**src/rtl/multicycle_control_if.sv**
```systemverilog
// rtl/multicycle_control_if.sv - control/datapath bundle for the multicycle MIPS controller
interface multicycle_control_if;
  logic [5:0]  OpCode;
  logic        Zero;
  logic        mem_ready;
  logic        PCwe;
  logic        IRwe;
  logic        RFwe;
  logic        DMwe;
  logic        DMre;
  logic [1:0]  ALUS;
  logic        IorD;
  logic        ALUSrcA;
  logic [1:0]  ALUSrcB;
  logic        RegDst;
  logic        MemtoReg;
  logic        PCSrc;
  logic        trap;
  logic [3:0]  state;
  logic [31:0] retired;

  // master is the controller, slave is the datapath/memory side
  modport master (
    input  OpCode, Zero, mem_ready,
    output PCwe, IRwe, RFwe, DMwe, DMre, ALUS, IorD, ALUSrcA, ALUSrcB,
           RegDst, MemtoReg, PCSrc, trap, state, retired
  );
  modport slave (
    output OpCode, Zero, mem_ready,
    input  PCwe, IRwe, RFwe, DMwe, DMre, ALUS, IorD, ALUSrcA, ALUSrcB,
           RegDst, MemtoReg, PCSrc, trap, state, retired
  );
endinterface

```
**src/rtl/multicycle_control.sv**
```systemverilog
// rtl/multicycle_control.sv - multicycle MIPS control FSM with memory stall, trap and retire counter
module multicycle_control (
  input  logic                       clk,
  input  logic                       rst_n,
  multicycle_control_if.master       bus
);
  typedef enum logic [3:0] {
    S_FETCH  = 4'd0,
    S_DECODE = 4'd1,
    S_MEMADR = 4'd2,
    S_MEMRD  = 4'd3,
    S_MEMWB  = 4'd4,
    S_MEMWR  = 4'd5,
    S_EXEC   = 4'd6,
    S_ALUWB  = 4'd7,
    S_BRANCH = 4'd8,
    S_TRAP   = 4'd9
  } state_t;

  localparam logic [5:0] OP_RTYPE = 6'd0;
  localparam logic [5:0] OP_LW    = 6'd35;
  localparam logic [5:0] OP_SW    = 6'd43;
  localparam logic [5:0] OP_BEQ   = 6'd4;

  state_t      state_q, state_d;
  logic [31:0] retired_q, retired_d;
  logic        retire;

  always_comb begin
    state_d = state_q;
    retire  = 1'b0;
    case (state_q)
      S_FETCH:  if (bus.mem_ready) state_d = S_DECODE;
      S_DECODE: begin
        case (bus.OpCode)
          OP_RTYPE:     state_d = S_EXEC;
          OP_LW, OP_SW: state_d = S_MEMADR;
          OP_BEQ:       state_d = S_BRANCH;
          default:      state_d = S_TRAP;
        endcase
      end
      S_MEMADR: state_d = (bus.OpCode == OP_LW) ? S_MEMRD : S_MEMWR;
      S_MEMRD:  if (bus.mem_ready) state_d = S_MEMWB;
      S_MEMWB:  begin retire = 1'b1; state_d = S_FETCH; end
      S_MEMWR:  if (bus.mem_ready) begin retire = 1'b1; state_d = S_FETCH; end
      S_EXEC:   state_d = S_ALUWB;
      S_ALUWB:  begin retire = 1'b1; state_d = S_FETCH; end
      S_BRANCH: begin retire = 1'b1; state_d = S_FETCH; end
      S_TRAP:   state_d = S_TRAP;
      default:  state_d = S_FETCH;
    endcase
  end

  assign retired_d = retired_q + {31'd0, retire};

  always_ff @(posedge clk or negedge rst_n) begin
    if (!rst_n) begin
      state_q   <= S_FETCH;
      retired_q <= '0;
    end else begin
      state_q   <= state_d;
      retired_q <= retired_d;
    end
  end

  logic       pc_we, ir_we, rf_we, dm_we, dm_re, iord, src_a, reg_dst, mem_to_reg, pc_src, trap;
  logic [1:0] alus, src_b;

  // Everything is decoded from the state, except PCwe/IRwe which also look at mem_ready/Zero
  always_comb begin
    pc_we = 1'b0; ir_we = 1'b0; rf_we = 1'b0; dm_we = 1'b0; dm_re = 1'b0;
    iord = 1'b0; src_a = 1'b0; reg_dst = 1'b0; mem_to_reg = 1'b0; pc_src = 1'b0;
    trap = 1'b0; alus = 2'd0; src_b = 2'd0;
    if (rst_n) begin
      case (state_q)
        S_FETCH: begin
          dm_re = 1'b1;
          src_b = 2'd1;
          ir_we = bus.mem_ready;
          pc_we = bus.mem_ready;
        end
        S_DECODE: src_b = 2'd3;
        S_MEMADR: begin src_a = 1'b1; src_b = 2'd2; end
        S_MEMRD:  begin dm_re = 1'b1; iord = 1'b1; end
        S_MEMWB:  begin rf_we = 1'b1; mem_to_reg = 1'b1; end
        S_MEMWR:  begin dm_we = 1'b1; iord = 1'b1; end
        S_EXEC:   begin src_a = 1'b1; alus = 2'd2; end
        S_ALUWB:  begin rf_we = 1'b1; reg_dst = 1'b1; end
        S_BRANCH: begin
          src_a  = 1'b1;
          alus   = 2'd1;
          pc_src = 1'b1;
          pc_we  = bus.Zero;
        end
        S_TRAP:   trap = 1'b1;
        default:  ;
      endcase
    end
  end

  assign bus.PCwe     = pc_we;
  assign bus.IRwe     = ir_we;
  assign bus.RFwe     = rf_we;
  assign bus.DMwe     = dm_we;
  assign bus.DMre     = dm_re;
  assign bus.ALUS     = alus;
  assign bus.IorD     = iord;
  assign bus.ALUSrcA  = src_a;
  assign bus.ALUSrcB  = src_b;
  assign bus.RegDst   = reg_dst;
  assign bus.MemtoReg = mem_to_reg;
  assign bus.PCSrc    = pc_src;
  assign bus.trap     = trap;
  assign bus.state    = state_q;
  assign bus.retired  = retired_q;
endmodule

```
**src/flat_wrapper.sv**
```systemverilog
// flat-port wrapper written by rule: the top's interface ports become plain ports
module multicycle_control_flat 
  (clk, rst_n, bus_OpCode, bus_Zero, bus_mem_ready, bus_PCwe, bus_IRwe, bus_RFwe, bus_DMwe, bus_DMre, bus_ALUS, bus_IorD, bus_ALUSrcA, bus_ALUSrcB, bus_RegDst, bus_MemtoReg, bus_PCSrc, bus_trap, bus_state, bus_retired);
  multicycle_control_if bus_i ();
  input  logic clk;
  input  logic rst_n;
  input wire logic [$bits(bus_i.OpCode)-1:0] bus_OpCode;
  input wire logic [$bits(bus_i.Zero)-1:0] bus_Zero;
  input wire logic [$bits(bus_i.mem_ready)-1:0] bus_mem_ready;
  output wire logic [$bits(bus_i.PCwe)-1:0] bus_PCwe;
  output wire logic [$bits(bus_i.IRwe)-1:0] bus_IRwe;
  output wire logic [$bits(bus_i.RFwe)-1:0] bus_RFwe;
  output wire logic [$bits(bus_i.DMwe)-1:0] bus_DMwe;
  output wire logic [$bits(bus_i.DMre)-1:0] bus_DMre;
  output wire logic [$bits(bus_i.ALUS)-1:0] bus_ALUS;
  output wire logic [$bits(bus_i.IorD)-1:0] bus_IorD;
  output wire logic [$bits(bus_i.ALUSrcA)-1:0] bus_ALUSrcA;
  output wire logic [$bits(bus_i.ALUSrcB)-1:0] bus_ALUSrcB;
  output wire logic [$bits(bus_i.RegDst)-1:0] bus_RegDst;
  output wire logic [$bits(bus_i.MemtoReg)-1:0] bus_MemtoReg;
  output wire logic [$bits(bus_i.PCSrc)-1:0] bus_PCSrc;
  output wire logic [$bits(bus_i.trap)-1:0] bus_trap;
  output wire logic [$bits(bus_i.state)-1:0] bus_state;
  output wire logic [$bits(bus_i.retired)-1:0] bus_retired;
  assign bus_i.OpCode = bus_OpCode;
  assign bus_i.Zero = bus_Zero;
  assign bus_i.mem_ready = bus_mem_ready;
  assign bus_PCwe = bus_i.PCwe;
  assign bus_IRwe = bus_i.IRwe;
  assign bus_RFwe = bus_i.RFwe;
  assign bus_DMwe = bus_i.DMwe;
  assign bus_DMre = bus_i.DMre;
  assign bus_ALUS = bus_i.ALUS;
  assign bus_IorD = bus_i.IorD;
  assign bus_ALUSrcA = bus_i.ALUSrcA;
  assign bus_ALUSrcB = bus_i.ALUSrcB;
  assign bus_RegDst = bus_i.RegDst;
  assign bus_MemtoReg = bus_i.MemtoReg;
  assign bus_PCSrc = bus_i.PCSrc;
  assign bus_trap = bus_i.trap;
  assign bus_state = bus_i.state;
  assign bus_retired = bus_i.retired;
  multicycle_control u_core (.clk(clk), .rst_n(rst_n), .bus(bus_i));
endmodule
```
**config.mk**
```make
export PLATFORM = ihp-sg13g2
export DESIGN_NAME = multicycle_control_flat
export DESIGN_NICKNAME = d
export VERILOG_FILES = /design/src/rtl/multicycle_control_if.sv /design/src/rtl/multicycle_control.sv /design/src/flat_wrapper.sv
export SDC_FILE = /design/constraint.sdc
export NUM_CORES = 1
export LEC_CHECK = 0
export ABC_AREA = 1
export BUFFER_PORTS_ARGS = -buffer_cell sg13g2_buf_1
export CAP_MARGIN = 20
export CELL_PAD_IN_SITES_DETAIL_PLACEMENT = 1
export CELL_PAD_IN_SITES_GLOBAL_PLACEMENT = 2
export CORE_MARGIN = 17
export CORE_UTILIZATION = 30
export CTS_BUF_LIST = sg13g2_buf_2 sg13g2_buf_4 sg13g2_buf_8
export CTS_CLUSTER_SIZE = 8
export DETAILED_ROUTE_END_ITERATION = 8
export PLACE_DENSITY_LB_ADDON = 0.1
export SYNTH_ARGS = -nofsm -noshare
export SYNTH_HDL_FRONTEND = slang
export SYNTH_SLANG_ARGS = --single-unit
```
**constraint.sdc**
```tcl
create_clock -name clk -period 2.5 [get_ports clk]
set_clock_uncertainty 0.1 [all_clocks]
set_input_delay 0.25 -clock clk [delete_from_list [all_inputs] [get_ports clk]]
set_output_delay 0.25 -clock clk [all_outputs]
set_load 0.005 [all_outputs]
```
**ihp-sg13g2_excerpts/config.mk**
```make
# Some lines of ihp-sg13g2/config.mk
# The design's config.mk overrides what is set with ?=.
export DONT_USE_CELLS += \
sg13g2_lgcp_1 \
sg13g2_sighold \
sg13g2_slgcp_1 \
sg13g2_dfrbp_2
export CORE_MARGIN ?= 17.5
export PLACE_DENSITY ?= 0.65
export MIN_ROUTING_LAYER    ?= Metal2
export MAX_ROUTING_LAYER    ?= Metal5
```
**ihp-sg13g2_excerpts/tech.lef**
```lef
# Some lines of ihp-sg13g2/lef/sg13g2_tech.lef
LAYER Metal1
  TYPE ROUTING ;
  DIRECTION HORIZONTAL ;
  PITCH 0.42 ;
  WIDTH 0.16 ;
END Metal1
LAYER Metal2
  TYPE ROUTING ;
  DIRECTION VERTICAL ;
  PITCH 0.48 ;
  WIDTH 0.20 ;
END Metal2
LAYER Metal3
  TYPE ROUTING ;
  DIRECTION HORIZONTAL ;
  PITCH 0.42 ;
  WIDTH 0.20 ;
END Metal3
LAYER Metal4
  TYPE ROUTING ;
  DIRECTION VERTICAL ;
  PITCH 0.48 ;
  WIDTH 0.20 ;
END Metal4
LAYER Metal5
  TYPE ROUTING ;
  DIRECTION HORIZONTAL ;
  PITCH 0.42 ;
  WIDTH 0.20 ;
END Metal5
# Some lines of ihp-sg13g2/lef/sg13g2_stdcell.lef
SITE CoreSite
  CLASS CORE ;
  SIZE 0.48 BY 3.78 ;
END CoreSite
```
**ihp-sg13g2_excerpts/setRC.tcl**
```tcl
# Some lines of ihp-sg13g2/setRC.tcl
# Resistance in kohm and capacitance in pF, per um of wire. Final timing uses extracted values instead.
set_layer_rc -layer Metal2 -resistance 2.53519E-03 -capacitance 1.69121E-04
set_layer_rc -layer Metal3 -resistance 1.54329E-03 -capacitance 1.82832E-04
set_layer_rc -layer Metal4 -resistance 6.31424E-04 -capacitance 1.66454E-04
set_layer_rc -layer Metal5 -resistance 6.84051E-04 -capacitance 8.57431E-05
set_wire_rc -signal -resistance 2.07259E-03 -capacitance 1.73072E-04
set_wire_rc -clock -resistance 2.48603E-03 -capacitance 1.44812E-04
```
**ihp-sg13g2_excerpts/cells.lib**
```liberty
/* Parts of the Liberty data used for synthesis and timing (excerpt, values as in the source). It
   holds, for a selection of cell families, the type with the most total area after synthesis (run
   1). Some cells of the worst setup path after synthesis (run 1) are included. Delay tables are
   given for some arcs of that path, cut to the rows and columns near its slews and loads.
   Everything else is left out. */
/* ihp-sg13g2/lib/sg13g2_stdcell_typ_1p20V_25C.lib */
library (sg13g2_stdcell_typ_1p20V_25C) {
  delay_model : table_lookup;
  capacitive_load_unit (1,pf);
  leakage_power_unit : "1pW";
  time_unit : "1ns";
  voltage_unit : "1V";
  nom_temperature : 25;
  nom_voltage : 1.2;
  operating_conditions (sg13g2_stdcell_typ_1p20V_25C) {
    process : 1;
    temperature : 25;
    voltage : 1.2;
  }
  lu_table_template (TIMING_DELAY_7x7ds1) {
    variable_1 : input_net_transition;
    variable_2 : total_output_net_capacitance;
  }
  cell (sg13g2_dfrbpq_1) {
    area : 48.9888;
    cell_leakage_power : 510.516;
    pin (Q) {
      direction : "output";
      function : "IQ";
      timing () {
        related_pin : "CLK";
        timing_sense : non_unate;
        timing_type : rising_edge;
        cell_fall (TIMING_DELAY_7x7ds1) {
          index_1 ("0.0186, 0.0966");
          index_2 ("0.0234, 0.039");
          values ( \
            "0.209118, 0.243731", \
            "0.246853, 0.281603" \
          );
        }
      }
    }
    pin (CLK) {
      direction : "input";
      capacitance : 0.00276968;
      rise_capacitance : 0.00296935;
      fall_capacitance : 0.00253673;
    }
    pin (D) {
      direction : "input";
      capacitance : 0.00141962;
      rise_capacitance : 0.00140953;
      fall_capacitance : 0.00142972;
    }
    pin (RESET_B) {
      direction : "input";
      capacitance : 0.00508666;
      rise_capacitance : 0.00509659;
      fall_capacitance : 0.00507838;
    }
    ff (IQ,IQN) {
      clear : "RESET_B'";
      clocked_on : "CLK";
      next_state : "D";
    }
  }
  cell (sg13g2_inv_1) {
    area : 5.4432;
    cell_leakage_power : 63.0032;
    pin (Y) {
      direction : "output";
      function : "!(A)";
    }
    pin (A) {
      direction : "input";
      capacitance : 0.00286745;
      rise_capacitance : 0.0029192;
      fall_capacitance : 0.00281571;
    }
  }
  cell (sg13g2_nand2_1) {
    area : 7.2576;
    cell_leakage_power : 81.2456;
    pin (Y) {
      direction : "output";
      function : "!(A*B)";
    }
    pin (A) {
      direction : "input";
      capacitance : 0.00288593;
      rise_capacitance : 0.00292764;
      fall_capacitance : 0.00284422;
    }
    pin (B) {
      direction : "input";
      capacitance : 0.00297812;
      rise_capacitance : 0.00309603;
      fall_capacitance : 0.0028602;
    }
  }
  cell (sg13g2_nand2_2) {
    area : 10.8864;
    pin (Y) {
      direction : "output";
      function : "!(A*B)";
      timing () {
        related_pin : "B";
        timing_sense : negative_unate;
        timing_type : combinational;
        cell_rise (TIMING_DELAY_7x7ds1) {
          index_1 ("0.0186, 0.0966, 0.174");
          index_2 ("0.001, 0.0468");
          values ( \
            "0.0246127, 0.0903247", \
            "0.0487727, 0.133504", \
            "0.0611994, 0.168046" \
          );
        }
      }
    }
    pin (A) {
      direction : "input";
      capacitance : 0.00559162;
      rise_capacitance : 0.00568422;
      fall_capacitance : 0.00549903;
    }
    pin (B) {
      direction : "input";
      capacitance : 0.00571313;
      rise_capacitance : 0.00595231;
      fall_capacitance : 0.00547395;
    }
  }
  cell (sg13g2_nand3_1) {
    area : 9.072;
    pin (Y) {
      direction : "output";
      function : "!(A*B*C)";
      timing () {
        related_pin : "A";
        timing_sense : negative_unate;
        timing_type : combinational;
        cell_fall (TIMING_DELAY_7x7ds1) {
          index_1 ("0.0186, 0.0966, 0.174, 0.3294");
          index_2 ("0.001, 0.0234");
          values ( \
            "0.0439296, 0.180243", \
            "0.0694206, 0.217081", \
            "0.0856332, 0.252329", \
            "0.108146, 0.311207" \
          );
        }
      }
    }
    pin (A) {
      direction : "input";
      capacitance : 0.00287977;
      rise_capacitance : 0.00291574;
      fall_capacitance : 0.0028438;
    }
    pin (B) {
      direction : "input";
      capacitance : 0.00300949;
      rise_capacitance : 0.00311491;
      fall_capacitance : 0.00290407;
    }
    pin (C) {
      direction : "input";
      capacitance : 0.00297917;
      rise_capacitance : 0.00310025;
      fall_capacitance : 0.00285809;
    }
  }
  cell (sg13g2_nand4_1) {
    area : 10.8864;
    pin (Y) {
      direction : "output";
      function : "!(A*B*C*D)";
      timing () {
        related_pin : "A";
        timing_sense : negative_unate;
        timing_type : combinational;
        cell_fall (TIMING_DELAY_7x7ds1) {
          index_1 ("0.0186, 0.0966, 0.174, 0.3294");
          index_2 ("0.001, 0.0234");
          values ( \
            "0.0571422, 0.23621", \
            "0.0832838, 0.269501", \
            "0.101703, 0.302745", \
            "0.128065, 0.362824" \
          );
        }
      }
    }
    pin (A) {
      direction : "input";
      capacitance : 0.00287103;
      rise_capacitance : 0.00290247;
      fall_capacitance : 0.00283958;
    }
    pin (B) {
      direction : "input";
      capacitance : 0.00301034;
      rise_capacitance : 0.00310698;
      fall_capacitance : 0.00291369;
    }
    pin (C) {
      direction : "input";
      capacitance : 0.00302907;
      rise_capacitance : 0.00313842;
      fall_capacitance : 0.00291972;
    }
    pin (D) {
      direction : "input";
      capacitance : 0.00299934;
      rise_capacitance : 0.00312127;
      fall_capacitance : 0.00287742;
    }
  }
  cell (sg13g2_nor2_1) {
    area : 7.2576;
    cell_leakage_power : 82.9235;
    pin (Y) {
      direction : "output";
      function : "!(A+B)";
    }
    pin (A) {
      direction : "input";
      capacitance : 0.00304068;
      rise_capacitance : 0.00301218;
      fall_capacitance : 0.00306918;
    }
    pin (B) {
      direction : "input";
      capacitance : 0.00291906;
      rise_capacitance : 0.00299277;
      fall_capacitance : 0.00284534;
    }
  }
  cell (sg13g2_nor2_2) {
    area : 10.8864;
    pin (Y) {
      direction : "output";
      function : "!(A+B)";
      timing () {
        related_pin : "A";
        timing_sense : negative_unate;
        timing_type : combinational;
        cell_rise (TIMING_DELAY_7x7ds1) {
          index_1 ("0.0186, 0.0966");
          index_2 ("0.001, 0.0234");
          values ( \
            "0.0393946, 0.106203", \
            "0.0627281, 0.136898" \
          );
        }
      }
    }
    pin (A) {
      direction : "input";
      capacitance : 0.00580332;
      rise_capacitance : 0.0057576;
      fall_capacitance : 0.00584904;
    }
    pin (B) {
      direction : "input";
      capacitance : 0.00560432;
      rise_capacitance : 0.00575112;
      fall_capacitance : 0.00545751;
    }
  }
  cell (sg13g2_nor3_2) {
    area : 16.3296;
    pin (Y) {
      direction : "output";
      function : "!(A+B+C)";
      timing () {
        related_pin : "C";
        timing_sense : negative_unate;
        timing_type : combinational;
        cell_rise (TIMING_DELAY_7x7ds1) {
          index_1 ("0.0966, 0.174, 0.3294, 0.6408");
          index_2 ("0.001, 0.0468");
          values ( \
            "0.0695274, 0.282839", \
            "0.0837911, 0.313448", \
            "0.103388, 0.372808", \
            "0.131708, 0.469908" \
          );
        }
      }
    }
    pin (A) {
      direction : "input";
      capacitance : 0.00575969;
      rise_capacitance : 0.00569391;
      fall_capacitance : 0.00582547;
    }
    pin (B) {
      direction : "input";
      capacitance : 0.0057518;
      rise_capacitance : 0.00575015;
      fall_capacitance : 0.00575344;
    }
    pin (C) {
      direction : "input";
      capacitance : 0.00557185;
      rise_capacitance : 0.00574315;
      fall_capacitance : 0.00540054;
    }
  }
  cell (sg13g2_xnor2_1) {
    area : 14.5152;
    cell_leakage_power : 194.767;
    pin (Y) {
      direction : "output";
      function : "!(A^B)";
    }
    pin (A) {
      direction : "input";
      capacitance : 0.00562179;
      rise_capacitance : 0.00565498;
      fall_capacitance : 0.0055886;
    }
    pin (B) {
      direction : "input";
      capacitance : 0.00508831;
      rise_capacitance : 0.00510961;
      fall_capacitance : 0.00506701;
    }
  }
}
```
======== Cells and area after synthesis (run 1), for the excerpt's cell types ========
cells by type
  cell type                      number  total area (sq um)
  dfrbpq_1                       36      1,763.6
  inv_1                          36      196.0
  nand2_1                        27      196.0
  nor2_1                         26      188.7
  xnor2_1                        9       130.6
  nand3_1                        13      117.9
  nor3_2                         6       98.0
  nand4_1                        5       54.4
  nor2_2                         2       21.8
  nand2_2                        1       10.9
  types not in the excerpt (11)  50      506.2
  total                          211     3,284.0

======== Slew, load and delay along the worst setup path after synthesis (run 1) ========
OpenSTA, ideal clock, no wires.
start of the path
  kind .................................... reg-to-reg
  launch clock arrival .................... 0.0000 ns
arc by arc
  cell type  pins      edges         input slew (ns)  fanout  output load (pF)  cell delay (ns)  arrival at the output (ns)
  dfrbpq_1   CLK -> Q  rise -> fall  0.0000           7       0.0255            0.2048           0.2048
  nor2_2     A -> Y    fall -> rise  0.0850           4       0.0118            0.0945           0.2993
  nand3_1    A -> Y    rise -> fall  0.0734           3       0.0114            0.1286           0.4279
  nand2_2    B -> Y    fall -> rise  0.1221           4       0.0140            0.0790           0.5069
  nand4_1    A -> Y    rise -> fall  0.0598           3       0.0136            0.1740           0.6809
  nor3_2     C -> Y    fall -> rise  0.1857           4       0.0137            0.1496           0.8305
  nand4_1    A -> Y    rise -> fall  0.1419           4       0.0159            0.2233           1.0538
  nor3_2     C -> Y    fall -> rise  0.2157           4       0.0140            0.1575           1.2113
  nand4_1    A -> Y    rise -> fall  0.1483           4       0.0159            0.2257           1.4370
  nor3_2     C -> Y    fall -> rise  0.2165           5       0.0170            0.1733           1.6103
  nand4_1    A -> Y    rise -> fall  0.1653           5       0.0190            0.2594           1.8697
  nor3_2     C -> Y    fall -> rise  0.2487           1       0.0029            0.1036           1.9733
  nand3_1    A -> Y    rise -> fall  0.0894           4       0.0153            0.1607           2.1340
  nor3_2     C -> Y    fall -> rise  0.1533           4       0.0141            0.1442           2.2782
  nand3_1    A -> Y    rise -> fall  0.1398           1       0.0029            0.0916           2.3698
  nand2_1    B -> Y    fall -> rise  0.0694           1       0.0014            0.0446           2.4144
end of the path
  arrival time ............................ 2.4144 ns
  required time ........................... 2.2811 ns
  slack ................................... -0.1333 ns

==> results of run 1 <==
worst register-to-register path, stage delays in order, from the launching register on:
cell and delay [ps]:
sg13g2_dfrbpq_2 210, sg13g2_nor2_2 100, sg13g2_nand3_1 150, sg13g2_nand2_2 60, sg13g2_nand4_1 150, sg13g2_nor3_2 180
sg13g2_nand4_1 200, sg13g2_nor3_2 130, sg13g2_nand4_1 150, sg13g2_nor3_2 130, sg13g2_nand4_1 160, sg13g2_buf_1 110
sg13g2_nor3_2 60, sg13g2_nand3_1 100, sg13g2_buf_4 100, sg13g2_nor3_2 150, sg13g2_nand3_1 110, sg13g2_nand2_1 50
Yosys cell counts:
cell / instances
sg13g2_xnor2_1: 9
sg13g2_nor2_1: 26
sg13g2_nor3_1: 6
sg13g2_nand2_1: 27
sg13g2_a22oi_1: 1
sg13g2_nand4_1: 5
sg13g2_o21ai_1: 5
sg13g2_nor3_2: 6
sg13g2_nand3_1: 13
sg13g2_nor2b_1: 10
sg13g2_a221oi_1: 1
sg13g2_a21o_1: 1
sg13g2_nor2_2: 2
sg13g2_inv_1: 36
sg13g2_a21oi_1: 13
sg13g2_xor2_1: 8
sg13g2_buf_1: 1
sg13g2_dfrbpq_1: 36
sg13g2_nand2_2: 1
sg13g2_nand2b_1: 2
sg13g2_and2_1: 2
what timing repair did:
item	in CTS	in global routing
pin swaps	0	15
gates resized for setup	0	7
setup buffers	1	13
endpoints found under the setup margin	4	11
routing by layer:
layer	share of wire, %	track usage [%]
Metal4	0.070	0
Metal3	43	8.507
Metal5	0.35	0
Metal2	56	12.89
power groups by stage:
| stage | clock [W] | combinational, W | sequential, W |
|---|---|---|---|
| 6_report | 0.000295 | 0.000315 | 0.000921 |
| 5_1_grt | 0.000333 | 0.000360 | 0.000932 |
| 4_1_cts | 0.000303 | 0.000303 | 0.000920 |
| 3_5_place_dp | 0 | 0.000300 | 0.000929 |
| 3_3_place_gp | 0 | 0.000305 | 0.000928 |
| 2_1_floorplan | 0 | 0.000161 | 0.000924 |
worst max path at each step:
stage                        start                     end  slack, ps  cells past startpoint
2_1_floorplan  u_core.bus.state[1]  u_core.bus.retired[30]       -110                     15
3_3_place_gp         bus_mem_ready  u_core.bus.retired[30]         60                     18
3_5_place_dp   u_core.bus.state[1]  u_core.bus.retired[31]        -30                     16
4_1_cts        u_core.bus.state[1]  u_core.bus.retired[31]         40                     15
5_1_grt        u_core.bus.state[0]  u_core.bus.retired[31]       -220                     17
6_report       u_core.bus.state[0]  u_core.bus.retired[31]        -10                     17
cell families (layout without fill, tap and decap cells):
logic type | count (synthesis) | in the layout | share of synthesized area [%]
AOI/OAI and AO/OA | 21 | 21 | 6.132
xor gates and xnor gates | 17 | 17 | 7.514
buffers and inverters | 37 | 140 | 6.188
DFF | 36 | 36 | 53.70
and+or+nand+nor | 100 | 100 | 26.46
sequential cells by signal (all words and copies together), names as in the netlist:
name / count
u_core.bus.state: 4
u_core.bus.retired: 32
area by class of cell:
class | count | area share, %
sequential | 36 | 42.76
clock buffer | 12 | 3.816
timing repair buffer | 88 | 15.61
multi-input combinational | 138 | 32.46
inverter | 36 | 4.825
clock inverter | 4 | 0.5263
cell usage in the layout (no fill, tap or decap), drive strengths merged:
cell type,n
a21o,1
a21oi,13
a221oi,1
a22oi,1
and2,2
buf,100
dfrbpq,36
inv,40
nand2,28
nand2b,2
nand3,13
nand4,5
nor2,28
nor2b,10
nor3,12
o21ai,5
xnor2,9
xor2,8
per-stage QoR:
| stage | utilization (%) | cells | hold slack [ps] | setup slack, ps |
|---|---|---|---|---|
| 2_1_floorplan | - | 211 | 173.5 | -108.3 |
| 3_3_place_gp | 36.00 | 284 | 182.3 | 58.92 |
| 3_5_place_dp | 36.00 | 284 | 189.8 | -34.56 |
| 4_1_cts | 37.75 | 301 | 198.3 | 37.57 |
| 5_1_grt | 38.91 | 314 | 217.8 | -217.0 |
| 6_report | 38.91 | 314 | 195.6 | -12.35 |
==> run_results.csv, run 1 <==
group,metric,value,unit
floorplanning,dieArea,19220,um2
floorplanning,rows,27,
clock_tree,clkLatencyLatePin,230,ps
global_route,antenna_found_initial,0,
floorplanning,i_o_pins,61,
global_route,grt_max_degree,9,
timing,slew_viol_final,0,
timing,fin_ws,-12.35,ps
worst_setup_path,timing.critical_path.required,2510,ps
status,failing_checks,"setup timing",
power,irDropWorstVdd,2.260,mV
timing,tightestPinTransition,227.1,ps
final_layout,finish.net_count,319,
clock_tree,numClockSinks,36,
drt,metal4RoutedLength,5,um
power,power_leakage,392.5,nW
power,clockPowerShare,19.3,%
power,power.total,0.001532,W
final_layout,antenna_cells,0,
final_layout,post_synthesis_to_final_layout_area_growth,25.97,%
timing,max_clock_freq,398.0,MHz
power,netSwitchingFraction,24.09,%
worst_setup_path,critPathMaxFanout,5,
global_route,grt_util_all_layers,5.219,%
worst_setup_path,critPathKind,"flip-flop to flip-flop",
global_route,grt_first_pass_wirelength,11.10,mm
drt,vias,1605,
clock_tree,cts_buffer_depth,2,
worst_setup_path,worst-endpoint-arrival,2520,ps
power,power_report.internal_total,0.001162,W
min_path,min-delay-path-class,"flip-flop to flip-flop",
worst_setup_path,worst_r2r_startpoint,"u_core.bus.state[0]",
floorplanning,placeableCoreArea,10630,um2
yosys,area_share_of_the_largest_cell_type_after_synthesis,53.70,%
yosys,synthDistinctLibCells,21,
clock_tree,root_buffer,"sg13g2_buf_4",
min_path,timing.hold.worst_path_depth,1,
yosys,synth_area_leader_cell,"sg13g2_dfrbpq_1",
placed_design,detailed_place_hpwl,5.802,mm
drt,routedLengthmetal2,4.007,mm
drt,first_iter_violations,35,
final_layout,register_area,1769,um2
worst_setup_path,timing.critical_path.cells,"nor2_2, nand3_1, nand2_2, nand4_1, nor3_2, nand4_1, nor3_2, nand4_1, nor3_2, nand4_1, buf_1, nor3_2, nand3_1, buf_4, nor3_2, nand3_1, nand2_1",
floorplanning,die_y,138.6,um
worst_setup_path,cpMostUsedCell,"sg13g2_nor3_2",
drt,drt.antenna.violating_nets,0,
yosys,synth_cell_area,3284,um2
yosys,netlist_top_cells_area,"sg13g2_dfrbpq_1, sg13g2_inv_1, sg13g2_nand2_1",
timing,rsz0062_at_grt,"yes",
drt,wire_length_after_detailed_routing,7.105,mm
final_layout,n_fill_cell,789,
global_route,global_route.overflow_total,0,
worst_setup_path,timing.reg2reg.setup_slack,-10,ps
drt,wl_cell,22.63,um
yosys,postSynthCellCount,211,
worst_setup_path,critical_path_buf_inv_count,2,
floorplanning,tapcell.inserted,0,
power,power.share.sequential,60.2,%
timing,setup-violations-final,2,
clock_tree,cts.clk_slew.worst_paths,40,ps
global_route,grt_pass1_vias,1738,
yosys,yosysSeqAreaShare,53.70,%
power,power.switching,0.0003690,W
clock_tree,cts_made_buffers,9,
yosys,synth.net_count,221,
worst_setup_path,startpoint_type,"flip-flop",
worst_setup_path,critical_path.reg2reg.endpoint,"u_core.bus.retired[31]",
clock_tree,cts_tree,"built",
timing,timing.setup.tns,-13.59,ps
yosys,synth-seq-cells,36,
timing,fin_crit,2512,ps
drt,detailroute.wirelength.metal3,3.066,mm
placed_design,placed_cell_area,3827,um2
drt,first_pass_iters,4,
drt,viasPerCell,5.111,
timing,finalCritPeriodShare,100.5,%
final_layout,final_design_instance_area_without_fill,4137,um2
worst_setup_path,critical-path-slowest-cell,"sg13g2_dfrbpq_2",
worst_setup_path,critical_path.top_delay_family,"simple AND/OR/NAND/NOR gates",
min_path,hp-start,"u_core.bus.retired[29]",
timing,worst_slew_margin_rel,90.94,%
drt,post-route-drc-count,0,
clock_tree,cts_hold_repair.buffers,0,
final_layout,multiInputGateArea,1343,um2
worst_setup_path,critical-path-max-stage-delay,210,ps
floorplanning,floorplan.initialDensity,30.89,%
worst_setup_path,r2r.worst_path.cells,17,
final_layout,drive_above_1_share,10.51,%
placed_design,routabilityCongestion,0.4952,
min_path,worst_hold_path.endpoint,"u_core.bus.retired[29]",
clock_tree,h-tree-depth,3,
yosys,post_synth.cell_area_avg,15.56,um2
placed_design,io_buf_count,60,
power,p_comb_share,20.6,%
yosys,ys.warnings.count,1,
timing,hold_viol_final,0,
floorplanning,die_w,138.6,um
status,run_status,"complete, but fails checks",
worst_setup_path,cp-end-kind,"flip-flop",
power,pwr_density_cell,370.3,nW/um2
job,cap_viol_max_count,0,
timing,pins_over_their_fanout_limit,0,
(Power assumes the default switching activity.)
==> run 2, diff against run 1 <==
Settings changed: ABC_AREA 1 to not set, CORE_ASPECT_RATIO set to 1.1, CORE_UTILIZATION 30 to 31, CTS_CLUSTER_SIZE 8 to 5.
==> run 2 against run 1 <==
Effect of this change: the run now ends clean; cell area decreased by 3.4%; combinational power decreased by 23%; largest cell class unchanged; largest power group unchanged; die area increased by 0.56%; synthesized cell count decreased by 6.2%; cell count decreased by 12%.
==> run_results.csv, run 2 <==
group,metric,value,unit
status,run_status,"finished, final reports clean",
worst_setup_path,worst-endpoint-arrival,1730,ps
worst_setup_path,critPathMaxFanout,8,
power,power.total,0.001404,W
floorplanning,dieArea,19320,um2
clock_tree,cts_hold_repair.buffers,0,
yosys,post_synth.cell_area_avg,17.26,um2
yosys,ys_dominant_reg_cell,"sg13g2_dfrbpq_1",
global_route,global_route.overflow_total,0,
drt,drt.antenna.violating_nets,0,
drt,viasPerCell,5.670,
placed_design,routabilityCongestion,0.5337,
timing,pins_over_their_fanout_limit,0,
global_route,grt_util_all_layers,5.160,%
global_route,antenna_found_initial,0,
clock_tree,clkLatencyLatePin,220,ps
clock_tree,cts_made_buffers,9,
drt,first_iter_violations,86,
worst_setup_path,critical_path.reg2reg.endpoint,"u_core.bus.retired[30]",
floorplanning,placeableCoreArea,10520,um2
timing,slew_viol_final,0,
yosys,ys_top_cells_by_count,"sg13g2_dfrbpq_1, sg13g2_nor2_1, sg13g2_xnor2_1",
worst_setup_path,critPathKind,"flip-flop to flip-flop",
final_layout,mostFrequentLayoutCells,"sg13g2_buf_1, sg13g2_dfrbpq_1, sg13g2_nor2_1, sg13g2_xnor2_1, sg13g2_inv_1",
worst_setup_path,r2r.worst_path.cells,7,
final_layout,final_common_cell,"sg13g2_buf_1",
worst_setup_path,cpMostUsedCell,"sg13g2_buf_1",
worst_setup_path,cp.depth,7,
drt,wire_length_after_detailed_routing,6.930,mm
worst_setup_path,critical_path.top_delay_family,"simple AND/OR/NAND/NOR gates",
clock_tree,numClockSinks,36,
worst_setup_path,cp-end-kind,"flip-flop",
worst_setup_path,worst_r2r_startpoint,"u_core.bus.state[2]",
yosys,area_share_of_the_largest_cell_type_after_synthesis,51.62,%
clock_tree,cts.clk_slew.worst_paths,40,ps
timing,fin_ws,765.8,ps
worst_setup_path,timing.critical_path.required,2490,ps
global_route,grt_pass1_vias,1714,
drt,vias,1565,
floorplanning,tapcell.inserted,0,
yosys,synth_compound_area_share,5.044,%
power,pwr_density_cell,351.2,nW/um2
drt,post-route-drc-count,0,
clock_tree,h-tree-depth,3,
floorplanning,floorplan.initialDensity,32.49,%
worst_setup_path,startpoint_type,"flip-flop",
yosys,synth_cell_area,3417,um2
timing,finalCritPeriodShare,69.37,%
final_layout,post_synthesis_to_final_layout_area_growth,16.99,%
yosys,synth-seq-cells,36,
placed_design,place.detailed.instances,263,
final_layout,fin_cells,276,
final_layout,layout.core_utilization,38.01,%
clock_tree,post_cts.resized_instances,0,
worst_setup_path,critical_path_buf_inv_count,2,
timing,worst_slew_margin_rel,89.17,%
final_layout,drive_above_1_share,3.623,%
yosys,netlist_top_cells_area,"sg13g2_dfrbpq_1, sg13g2_xnor2_1, sg13g2_xor2_1",
yosys,yosysSeqAreaShare,51.62,%
final_layout,n_fill_cell,763,
yosys,ys.warnings.count,1,
min_path,min-delay-path-class,"flip-flop to flip-flop",
yosys,post_synth_and_or_nand_nor_area_fraction,24.11,%
worst_setup_path,timing.reg2reg.setup_slack,770,ps
timing,tightestPinTransition,271.4,ps
clock_tree,post-cts-setup-buffers,0,
timing,hold_viol_final,0,
floorplanning,rows,28,
floorplanning,die_w,134.1,um
yosys,postSynthCellCount,198,
yosys,synthXorXnorAreaFrac,13.60,%
placed_design,detailed_place_hpwl,5.572,mm
worst_setup_path,cp-startpoint,"u_core.bus.state[2]",
yosys,synth_area_leader_cell,"sg13g2_dfrbpq_1",
final_layout,largest_register_ffs,32,
timing,setup-violations-final,0,
power,power_leakage,398.3,nW
placed_design,detailedPlace.worstSlack,740.7,ps
worst_setup_path,setup.worst_path.end,"u_core.bus.retired[30]",
timing,rsz0062_at_grt,"no",
timing,max_clock_freq,576.7,MHz
clock_tree,root_buffer,"sg13g2_buf_4",
clock_tree,cts_tree,"built",
floorplanning,die_y,144.1,um
placed_design,io_buf_count,60,
floorplanning,i_o_pins,61,
yosys,synth.net_count,208,
drt,wl_cell,25.11,um
job,cap_viol_max_count,0,
yosys,most_common_cell_in_the_netlist,"sg13g2_dfrbpq_1",
final_layout,antenna_cells,0,
worst_setup_path,critical-path-slowest-cell,"sg13g2_nand4_1",
global_route,grt_first_pass_wirelength,11.11,mm
timing,fin_crit,1734,ps
power,irDropWorstVdd,2.575,mV
yosys,dominant_combinational_cell_family_by_area_after_synthesis,"simple AND/OR/NAND/NOR gates",
worst_setup_path,critical-path-max-stage-delay,240,ps
global_route,grt_max_degree,9,
clock_tree,cts_buffer_depth,2,
timing,timing.setup.tns,0,ps
drt,first_pass_iters,4,
yosys,synthDistinctLibCells,27,
final_layout,finish.net_count,284,
yosys,yosys-mux-area-fraction,0.5311,%
worst_setup_path,timing.critical_path.cells,"buf_1, nand2b_1, o21ai_1, nand4_1, buf_1, nor4_1, xor2_1",
run 2: cells by family after synthesis:
| kind of cell | after synthesis |
|---|---|
| mux | 1 |
| buf+inv | 21 |
| simple gates | 91 |
| xor+xnor | 32 |
| compound gates | 17 |
| flops | 36 |
run 2: worst min path at each step:
stage | to | depth (start not counted) | startpoint
after CTS | u_core.bus.retired[31] | 1 | u_core.bus.retired[31]
final | u_core.bus.retired[31] | 1 | u_core.bus.retired[31]
after global placement | u_core.bus.retired[31] | 1 | u_core.bus.retired[31]
after global routing | u_core.bus.retired[31] | 1 | u_core.bus.retired[31]
after floorplan | u_core.bus.retired[31] | 1 | u_core.bus.retired[31]
after detailed placement | u_core.bus.retired[31] | 1 | u_core.bus.retired[31]
run 2: power by group:
group	switching, W	internal [W]
clock network	0.000135	0.000137
registers	0.0000417	0.000848
logic	0.000141	0.000101
run 2: stage by stage:
stage                     hold WS (ps)  area, um2
after global routing             199.1       3997
final                            179.0       3997
after floorplan                  163.5       3417
after global placement           170.5       3845
after CTS                        182.6       3997
after detailed placement         171.6       3845
run 2: per-layer routing:
layer	track usage [%]	routed length, um
Metal2	13.15	3736
Metal3	7.984	3158
Metal5	0	0
Metal4	0	35
run 2: area by class of cell:
cell class	instances	area, um2	area share (%)
sequential	36	1764	44.12
multi-input combinational	141	1479	37.00
clock buffer	9	130.6	3.268
clock inverter	4	21.77	0.5447
inverter	12	65.32	1.634
timing repair buffer	74	537.1	13.44
run 2: worst reg2reg max path, stage by stage (launching register included):
cell,delay [ps]
sg13g2_dfrbpq_1,230
sg13g2_buf_1,170
sg13g2_nand2b_1,130
sg13g2_o21ai_1,210
sg13g2_nand4_1,240
sg13g2_buf_1,170
sg13g2_nor4_1,200
sg13g2_xor2_1,150
==> run 3, diff against run 2 <==
Settings changed: ABC_AREA set to 1, CORE_UTILIZATION 31 to 32.
Clock period 2.5 ns to 1.6 ns, I/O delays scaled along.
==> run 3 against run 2 <==
Effect of this change: the flow now finishes with violations (setup timing); register-to-register slack worse by 1400 ps; setup slack worse by 1400 ps; first-iteration DRC count is 8.1% higher; via count is 14% higher; utilization is 8.8 points higher; cell area is 15% higher; fmax is 24% lower; critical endpoint is now u_core.bus.retired[31]; highest routed layer unchanged.
==> run_results.csv, run 3 (synthesis results as in run 1) <==
group,metric,value,unit
drt,first_iter_violations,93,
timing,slew_viol_final,0,
floorplanning,rows,27,
timing,fin_ws,-671.6,ps
power,power.share.sequential,56.0,%
timing,setup-violations-final,20,
drt,viasPerCell,5.008,
placed_design,io_buf_count,60,
drt,wl_cell,21.66,um
clock_tree,cts_hold_repair.buffers,0,
global_route,grt_pass1_vias,2026,
final_layout,final_common_cell,"sg13g2_buf_1",
final_layout,largest_register_ffs,32,
min_path,hp-start,"bus_OpCode[2]",
global_route,antenna_found_initial,0,
worst_setup_path,cp-end-kind,"flip-flop",
floorplanning,tapcell.inserted,0,
clock_tree,cts.clk_slew.worst_paths,40,ps
timing,fin_crit,2272,ps
worst_setup_path,critPathKind,"flip-flop to flip-flop",
placed_design,detailedPlace.worstSlack,-686.3,ps
floorplanning,placeableCoreArea,9798,um2
min_path,timing.hold.worst_path_depth,4,
worst_setup_path,timing.critical_path.required,1610,ps
timing,max_clock_freq,440.2,MHz
final_layout,mostFrequentLayoutCells,"sg13g2_buf_1, sg13g2_inv_1, sg13g2_dfrbpq_1, sg13g2_nand2_1, sg13g2_nor2_1",
timing,hold_viol_final,0,
global_route,grt_max_degree,9,
drt,metal4RoutedLength,133,um
floorplanning,dieArea,18320,um2
clock_tree,root_buffer,"sg13g2_buf_4",
drt,first_pass_iters,4,
clock_tree,cts_buffer_depth,2,
power,p_comb_share,25.4,%
clock_tree,cts_made_buffers,9,
job,cap_viol_max_count,0,
clock_tree,numClockSinks,36,
status,run_status,"complete, but fails checks",
status,failing_checks,"setup timing",
power,power_report.internal_total,0.001903,W
drt,routed.top_layer,"Metal4",
final_layout,post_synthesis_to_final_layout_area_growth,39.61,%
floorplanning,i_o_pins,61,
drt,wire_length_after_detailed_routing,7.731,mm
drt,detailroute.wirelength.metal3,2.961,mm
power,power.total,0.002524,W
worst_setup_path,critical_path.reg2reg.endpoint,"u_core.bus.retired[31]",
power,clockPowerShare,18.6,%
floorplanning,die_y,140.3,um
drt,post-route-drc-count,0,
worst_setup_path,timing.reg2reg.setup_slack,-670,ps
min_path,worst_hold_path.endpoint,"u_core.bus.state[0]",
power,irDropWorstVdd,5.362,mV
drt,drt.antenna.violating_nets,0,
clock_tree,clkLatencyLatePin,230,ps
worst_setup_path,critPathMaxFanout,5,
power,netSwitchingFraction,24.58,%
min_path,min-delay-path-class,"primary input to flip-flop",
final_layout,multiInputGateArea,1375,um2
global_route,global_route.overflow_total,0,
worst_setup_path,worst_r2r_startpoint,"u_core.bus.state[1]",
final_layout,n_fill_cell,738,
final_layout,drive_above_1_share,15.69,%
drt,routedLengthmetal2,4.636,mm
final_layout,register_area,1769,um2
clock_tree,h-tree-depth,3,
worst_setup_path,worst-endpoint-arrival,2280,ps
floorplanning,die_w,130.6,um
placed_design,routabilityCongestion,0.4921,
clock_tree,cts_tree,"built",
timing,worst_slew_margin_rel,91.14,%
final_layout,finish.net_count,362,
final_layout,antenna_cells,0,
power,power.switching,0.0006203,W
worst_setup_path,startpoint_type,"flip-flop",
timing,tightestPinTransition,222.2,ps
global_route,grt_first_pass_wirelength,12.94,mm
drt,vias,1788,
timing,pins_over_their_fanout_limit,0,
global_route,grt_util_all_layers,6.352,%
timing,finalCritPeriodShare,142.0,%
worst_setup_path,r2r.worst_path.cells,17,
placed_design,detailed_place_hpwl,5.941,mm
power,pwr_density_cell,550.4,nW/um2
floorplanning,floorplan.initialDensity,33.52,%
timing,rsz0062_at_grt,"yes",
power,power_leakage,310.0,nW
==> run 3: power by group through the flow <==
stage                     Sequential, W  Clock [W]  Combinational (W)
after floorplan                 0.00144          0           0.000252
after global routing            0.00142   0.000528           0.000751
final                           0.00141   0.000471           0.000640
after global placement          0.00142          0           0.000583
after detailed placement        0.00142          0           0.000583
after CTS                       0.00141   0.000484           0.000642
==> run 3: area by class of cell <==
| type | instances | area share [%] |
|---|---|---|
| repair buffers | 131 | 22.95 |
| multi-input cells | 138 | 30.00 |
| clock inverters | 4 | 0.4749 |
| flip-flops and latches | 36 | 38.58 |
| inverters | 36 | 4.551 |
| clock buffers | 12 | 3.443 |
==> run 3: timing repair <==
action,CTS,global route
pin swaps,3,11
endpoints found under the setup margin,20,25
resized for setup,17,21
setup buffers,36,14
==> run 3: worst max-delay path by stage <==
stage	from	end	slack (ps)	depth (start not counted)
finish	u_core.bus.state[1]	u_core.bus.retired[31]	-670	17
global route	u_core.bus.state[0]	u_core.bus.retired[31]	-940	17
CTS	u_core.bus.state[1]	u_core.bus.retired[31]	-600	16
detailed placement	u_core.bus.state[3]	u_core.bus.retired[29]	-690	19
global placement	u_core.bus.state[3]	u_core.bus.retired[29]	-550	19
floorplan	u_core.bus.state[1]	u_core.bus.retired[30]	-1010	15
==> run 3: metal layers <==
layer | vias up | global-route usage [%]
Metal1 | 989 | -
Metal4 | 0 | 0
Metal3 | 23 | 8.822
Metal5 | - | 0
Metal2 | 776 | 17.89
==> run 3: worst max-delay path, stage by stage, from the launching register on <==
cell and delay (ps):
sg13g2_dfrbpq_2 210, sg13g2_nor2_2 70, sg13g2_nand3_1 120, sg13g2_nand2_2 50, sg13g2_nand4_1 110, sg13g2_buf_1 100
sg13g2_nor3_2 80, sg13g2_nand4_1 180, sg13g2_nor3_2 110, sg13g2_nand4_1 160, sg13g2_nor3_2 120, sg13g2_nand4_1 190
sg13g2_nor3_2 100, sg13g2_nand3_1 90, sg13g2_buf_4 100, sg13g2_nor3_2 130, sg13g2_nand3_1 100, sg13g2_nand2_1 50
==> run 3: stage by stage <==
step	instance area [um2]	TNS (ps)	hold slack, ps	instances	util [%]
after floorplan	3297	-13620	157.0	211	-
after global placement	4097	-6466	184.5	320	41.81
after detailed placement	4097	-8635	189.2	320	41.81
after CTS	4576	-9160	132.6	368	46.70
after global routing	4585	-14670	160.0	357	46.80
final	4585	-9819	144.8	357	46.80
